[src/rtl/elevator_pkg.sv]
// Shared state encoding, default sizing and floor-vector helpers for the elevator scheduler.
// Helpers work on a fixed 32-bit vector; callers zero-extend N-bit floor vectors and truncate results.
package elevator_pkg;
    localparam int N_DEF      = 4;
    localparam int DWELL_DEF  = 3;
    localparam int MAX_FLOORS = 32;

    typedef logic [MAX_FLOORS-1:0] fvec_t;

    typedef enum logic [1:0] {
        ST_IDLE = 2'd0,
        ST_UP   = 2'd1,
        ST_DOWN = 2'd2,
        ST_DOOR = 2'd3
    } state_t;

    function automatic int onehot_to_idx(input fvec_t v);
        int idx;
        idx = 0;
        for (int i = 0; i < MAX_FLOORS; i++) begin
            if (v[i]) idx = i;
        end
        return idx;
    endfunction

    // Bits strictly above a one-hot position; an all-zero position yields no bits.
    function automatic fvec_t above_mask(input fvec_t v);
        return ~((v << 1) - fvec_t'(1));
    endfunction

    function automatic fvec_t below_mask(input fvec_t v);
        return v - fvec_t'(1);
    endfunction

    function automatic logic is_onehot(input fvec_t v);
        return (v != '0) && ((v & (v - fvec_t'(1))) == '0);
    endfunction
endpackage

[src/rtl/elevator_req_latch.sv]
// Pending-request register: merges hall and car presses, clears the served floor on request.
// Press to pending bit is one cycle; here/above/below masks are combinational from the register.
module elevator_req_latch
    import elevator_pkg::*;
#(
    parameter int N = N_DEF
) (
    input  logic         clk,
    input  logic         rst_n,
    input  logic [N-1:0] i_button_out,
    input  logic [N-1:0] i_button_in,
    input  logic [N-1:0] i_current_floor,
    input  logic         i_clr_en,
    output logic [N-1:0] o_pending,
    output logic [N-1:0] o_here,
    output logic [N-1:0] o_above,
    output logic [N-1:0] o_below
);
    logic [N-1:0] r_pending;
    logic [N-1:0] w_clear;

    assign w_clear = i_clr_en ? i_current_floor : '0;

    // Clear wins over a same-cycle press so a press at the served floor is absorbed by the stop.
    always_ff @(posedge clk) begin
        if (!rst_n) begin
            r_pending <= '0;
        end else begin
            r_pending <= (r_pending | i_button_out | i_button_in) & ~w_clear;
        end
    end

    assign o_pending = r_pending;
    assign o_here    = r_pending & i_current_floor;
    assign o_above   = r_pending & N'(above_mask(fvec_t'(i_current_floor)));
    assign o_below   = r_pending & N'(below_mask(fvec_t'(i_current_floor)));
endmodule

[src/rtl/elevator_scheduler.sv]
// SCAN-policy elevator scheduler: latches calls, sequences move/door commands, owns door dwell.
// Moore outputs, registered one cycle after the state decision; an invalid position freezes the FSM.
module elevator_scheduler
    import elevator_pkg::*;
#(
    parameter int N     = N_DEF,
    parameter int DWELL = DWELL_DEF
) (
    input  logic         clk,
    input  logic         rst_n,
    input  logic [N-1:0] button_out,
    input  logic [N-1:0] button_in,
    input  logic [N-1:0] current_floor,
    input  logic         floor_valid,
    output logic         move_up,
    output logic         move_down,
    output logic         door_open,
    output logic [N-1:0] pending,
    output logic         dir_up
);
    localparam int             CW         = $clog2(DWELL + 1);
    localparam logic [CW-1:0]  DWELL_LOAD = CW'(DWELL - 1);

    state_t        r_state;
    state_t        w_nxt;
    logic [CW-1:0] r_dwell;
    logic          r_move_up;
    logic          r_move_down;
    logic          r_door_open;
    logic          r_dir_up;

    logic [N-1:0]  w_here;
    logic [N-1:0]  w_above;
    logic [N-1:0]  w_below;
    logic          w_here_any;
    logic          w_above_any;
    logic          w_below_any;
    logic          w_valid_pos;
    logic          w_at_top;
    logic          w_at_bottom;
    logic          w_restart;
    logic          w_expire;
    logic          w_clr_en;
    int            w_floor_idx;

    assign w_valid_pos = is_onehot(fvec_t'(current_floor));
    assign w_floor_idx = onehot_to_idx(fvec_t'(current_floor));
    assign w_at_top    = (w_floor_idx == N - 1);
    assign w_at_bottom = (w_floor_idx == 0);

    assign w_here_any  = |w_here;
    assign w_above_any = |w_above;
    assign w_below_any = |w_below;

    assign w_restart = (r_state == ST_DOOR) && w_valid_pos
                       && |((button_out | button_in) & current_floor);
    assign w_expire  = (r_state == ST_DOOR) && w_valid_pos && !w_restart && (r_dwell == '0);
    assign w_clr_en  = w_valid_pos && ((r_state == ST_DOOR) || (w_nxt == ST_DOOR));

    elevator_req_latch #(
        .N (N)
    ) u_req_latch (
        .clk             (clk),
        .rst_n           (rst_n),
        .i_button_out    (button_out),
        .i_button_in     (button_in),
        .i_current_floor (current_floor),
        .i_clr_en        (w_clr_en),
        .o_pending       (pending),
        .o_here          (w_here),
        .o_above         (w_above),
        .o_below         (w_below)
    );

    always_comb begin
        w_nxt = r_state;
        if (w_valid_pos) begin
            case (r_state)
                ST_IDLE: begin
                    if (w_here_any)       w_nxt = ST_DOOR;
                    else if (w_above_any) w_nxt = ST_UP;
                    else if (w_below_any) w_nxt = ST_DOWN;
                end
                ST_UP: begin
                    if (floor_valid) begin
                        if (w_here_any)        w_nxt = ST_DOOR;
                        else if (!w_above_any) w_nxt = w_below_any ? ST_DOWN : ST_IDLE;
                    end
                end
                ST_DOWN: begin
                    if (floor_valid) begin
                        if (w_here_any)        w_nxt = ST_DOOR;
                        else if (!w_below_any) w_nxt = w_above_any ? ST_UP : ST_IDLE;
                    end
                end
                ST_DOOR: begin
                    // Keep sweeping the current direction before reversing.
                    if (w_expire) begin
                        if (r_dir_up)
                            w_nxt = w_above_any ? ST_UP : (w_below_any ? ST_DOWN : ST_IDLE);
                        else
                            w_nxt = w_below_any ? ST_DOWN : (w_above_any ? ST_UP : ST_IDLE);
                    end
                end
                default: w_nxt = ST_IDLE;
            endcase
        end
    end

    always_ff @(posedge clk) begin
        if (!rst_n) begin
            r_state     <= ST_IDLE;
            r_dwell     <= '0;
            r_move_up   <= 1'b0;
            r_move_down <= 1'b0;
            r_door_open <= 1'b0;
            r_dir_up    <= 1'b1;
        end else begin
            r_state <= w_nxt;

            if (w_valid_pos && (w_nxt == ST_DOOR) && ((r_state != ST_DOOR) || w_restart))
                r_dwell <= DWELL_LOAD;
            else if ((r_state == ST_DOOR) && w_valid_pos && (r_dwell != '0))
                r_dwell <= r_dwell - CW'(1);

            if (w_nxt == ST_UP)        r_dir_up <= 1'b1;
            else if (w_nxt == ST_DOWN) r_dir_up <= 1'b0;

            r_move_up   <= w_valid_pos && (w_nxt == ST_UP)   && !w_at_top;
            r_move_down <= w_valid_pos && (w_nxt == ST_DOWN) && !w_at_bottom;
            r_door_open <= w_valid_pos && (w_nxt == ST_DOOR);
        end
    end

    assign move_up   = r_move_up;
    assign move_down = r_move_down;
    assign door_open = r_door_open;
    assign dir_up    = r_dir_up;
endmodule
[config.mk]
export PLATFORM = asap7
export DESIGN_NAME = elevator_scheduler
export DESIGN_NICKNAME = d
export VERILOG_FILES = /design/src/rtl/elevator_pkg.sv /design/src/rtl/elevator_req_latch.sv /design/src/rtl/elevator_scheduler.sv
export SDC_FILE = /design/constraint.sdc
export NUM_CORES = 1
export LEC_CHECK = 0
export ABC_AREA = 1
export ABC_CLOCK_PERIOD_IN_PS = 767
export BUFFER_PORTS_ARGS = -buffer_cell BUFx2_ASAP7_75t_R
export CORE_MARGIN = 3
export CORE_UTILIZATION = 36
export CORNER = TC
export DETAILED_ROUTE_END_ITERATION = 10
export SLEW_MARGIN = 5
export SYNTH_ARGS = -nofsm -noshare
export SYNTH_HDL_FRONTEND = slang
export SYNTH_SLANG_ARGS = --single-unit
[constraint.sdc]
# times in ps, capacitances in fF
create_clock -name clk -period 767 [get_ports clk]
set_input_delay 153.4 -clock clk [delete_from_list [all_inputs] [get_ports clk]]
set_output_delay 153.4 -clock clk [all_outputs]
set_load 0.5 [all_outputs]
==> run_results.csv <==
group,metric,value,unit
finish,syn_to_final_growth,15.86,%
die,fp.coreArea,40.91,µm²
worst_setup_path,crit_chain,"BUFx2, INVx1, NAND2x2, OAI21x1, AOI21x1, NAND2x1, AOI21x1, NAND2x1, NOR2x2, NOR2x2, AND2x4, NOR2x2",
worst_setup_path,startpoint,"current_floor[1]",
cts,tritoncts,"done",
placement,gp_congestion,0.4565,
route,wl_per_cell,1.580,µm
min_path,min_from,"dir_up",
synth,ys_seq_elements,12,
die,start_util,38.88,%
cts,cts-hold-fix-buffers,0,
synth,yosysTopAreaCellShare,22.00,%
cts,cts-buffers-inserted,3,
placement,dp.cells,203,
global_route,grt_max_degree,12,
worst_setup_path,cp_max_fo,11,
timing,tightest_slew,82.83,ps
status,status,"finished, final reports clean",
cts,post_cts_resized,0,
synth,yosysTopAreaCell,"DFFHQNx1",
worst_setup_path,cp_data_arrival_time,433,ps
finish,utilization,45.05,%
synth,synthTopCellsByArea,"DFFHQNx1 (22%), AOI21x1 (12%), OAI21x1 (12%)",
worst_setup_path,path_delay_family,"simple AND/OR/NAND/NOR gates",
timing,drv_slew,0,
route,dr_wl_m3,144,µm
timing,final.min_clock_period,403.1,ps
worst_setup_path,r2r_start,"r_state[0]",
route,vias,1119,
worst_setup_path,path_buf_inv,2,
power_and_ir_drop,peakVddDrop,0.0009328,V
timing,setup-violations-final,0,
finish,nNetsFinal,177,
power_and_ir_drop,power.density,3321,nW/µm²
synth,avgSynthCellArea,0.1144,µm²
worst_setup_path,startpoint_type,"primary input",
global_route,grt_pass1_vias,1131,
worst_setup_path,crit_top_cell,"NOR2x2",
worst_setup_path,critPathCaptureType,"flip-flop",
route,firstDrtPassIters,3,
die,die_h,12.65,µm
cts,clk_pin_slew_worst_paths,24,ps
min_path,hp-class,"flip-flop to flip-flop",
timing,rsz0062_at_grt,"no",
cts,cts_root_buf,"BUFx2",
finish,final_common_cell,"BUFx2",
power_and_ir_drop,power.total,0.00006120,W
timing,finalCritPeriodShare,52.56,%
placement,place.port_buffers,22,
timing,max_clock_freq,2481,MHz
cts,clock_path_buffers,2,
finish,multi_input_area,10.50,µm²
route,m2_length,118,µm
worst_setup_path,crit_slowest_cell,"AOI21x1",
route,viasPerCell,5.406,
timing,hold_violations,0,
die,die-area,159.9,µm²
worst_setup_path,r2r-end,"move_up",
synth,async_flop_share,0,%
worst_setup_path,max_stage_delay,46,ps
worst_setup_path,reg2regPathDepth,8,
placement,hpwl,292.1,µm
die,die_w,12.65,µm
finish,mostFrequentLayoutCells,"BUFx2 (25), INVx1 (24), NOR2x1 (18), OAI21x1 (16), AOI21x1 (16)",
route,routed.top_layer,"M5",
route,wl_m4,43,µm
die,pin_count,23,
route,routed_wl,327,µm
global_route,grt_usage,2.574,%
worst_setup_path,endpoint,"r_dwell[1]",
finish,diodes,0,
worst_setup_path,worst-path-stages,12,
worst_setup_path,rrSetupSlack,480,ps
cts,clkLatencyLatePin,42,ps
synth,syn_area,15.91,µm²
route,ant_nets,0,
synth,synth-main-ff-cell,"DFFHQNx1",
run,drv_cap,0,
global_route,grt_overflow,0,
cts,postCtsSetupRepairBufs,0,
finish,fill_cells,230,
timing,fin_tns_setup,0,ps
finish,final-seq-area,3.499,µm²
synth,syn_inst,139,
cts,clock-sinks,12,
global_route,grt_pass1_wl,536,µm
timing,skew,2.491,ps
power_and_ir_drop,p_leak,13.68,nW
finish,instances_no_fill,207,
timing,max_slew_margin,74.12,%
synth,synth_seq_area_share,22.00,%
timing,hold_slack,66.95,ps
synth,syn-num-nets,154,
synth,yosysWarningCount,1,
finish,drive_gt1_share,27.95,%
synth,ys_types,26,
worst_setup_path,worstPathRequired,797,ps
worst_setup_path,critPathKind,"primary input to flip-flop",
die,rows,23,
route,drc,0,
route,drt-initial-drc-count,6,
cts,htreeDepth,1,
-- cell usage after synthesis, types with 3 or more instances --
| library cell | instances |
|---|---|
| NOR2x1 | 18 |
| NAND2x1 | 13 |
| NAND3x1 | 3 |
| NOR2x2 | 4 |
| AOI21x1 | 16 |
| OAI21x1 | 16 |
| DFFHQNx1 | 12 |
| AO21x1 | 8 |
| AND2x2 | 5 |
| INVx1 | 24 |
-- stage by stage --
stage / instance area (µm²) / worst slack (ps)
floorplan: 15.91 / 371.5
global placement: 18.09 / 319.8
detailed placement: 18.09 / 312.9
CTS: 18.43 / 364.4
global route: 18.43 / 352.5
finish: 18.43 / 363.9
-- kinds of logic after synthesis --
family | count (synthesis) | synth area share, %
adders and majority gates | 1 | 0.8249
DFF | 12 | 22.00
xor gates and xnor gates | 2 | 2.016
buffers and inverters | 29 | 12.01
AOI/OAI and AO/OA | 44 | 31.07
and+or+nand+nor | 51 | 32.08
-- sequential cells by signal, summed over array words and instances, names as in the netlist --
register	cells
dir_up	1
r_state	2
move_down	1
door_open	1
r_dwell	2
u_req_latch.o_pending	4
move_up	1
-- worst min path at each step --
stage | to | slack [ps] | cells past startpoint
floorplan | dir_up | 63 | 3
global placement | u_req_latch.o_pending[0] | 66 | 2
detailed placement | dir_up | 68 | 3
CTS | dir_up | 68 | 3
global route | dir_up | 71 | 3
finish | dir_up | 67 | 3
-- layer usage --
layer  global-route usage, %  up-vias
M4                     2.010       16
M5                     1.221        0
M6                         0        0
M1                         -      486
M3                     4.679       52
M2                     4.792      565
M7                         0        -
-- worst min-delay path, delay by kind of cell, from the launching register on --
kind	cells	cell delay, ps
AOI/OAI and AO/OA	1	8
buffers and inverters	1	13
DFF	1	54
and+or+nand+nor	1	7
-- final cells by class --
class                   count  area share (%)
repair buffers             22           8.703
clock buffers               4           1.820
multi-input cells          98           56.96
flip-flops and latches     12           18.99
well taps                  46           7.278
inverters                  25           6.250
-- power breakdown --
group          internal, W  leakage (nW)  switching (W)  total (W)
Combinational   0.00000957          10.6      0.0000160  0.0000256
Sequential       0.0000209          2.69     0.00000159  0.0000225
Clock           0.00000639         0.341     0.00000669  0.0000131
Power figures use the tool's default switching activity.
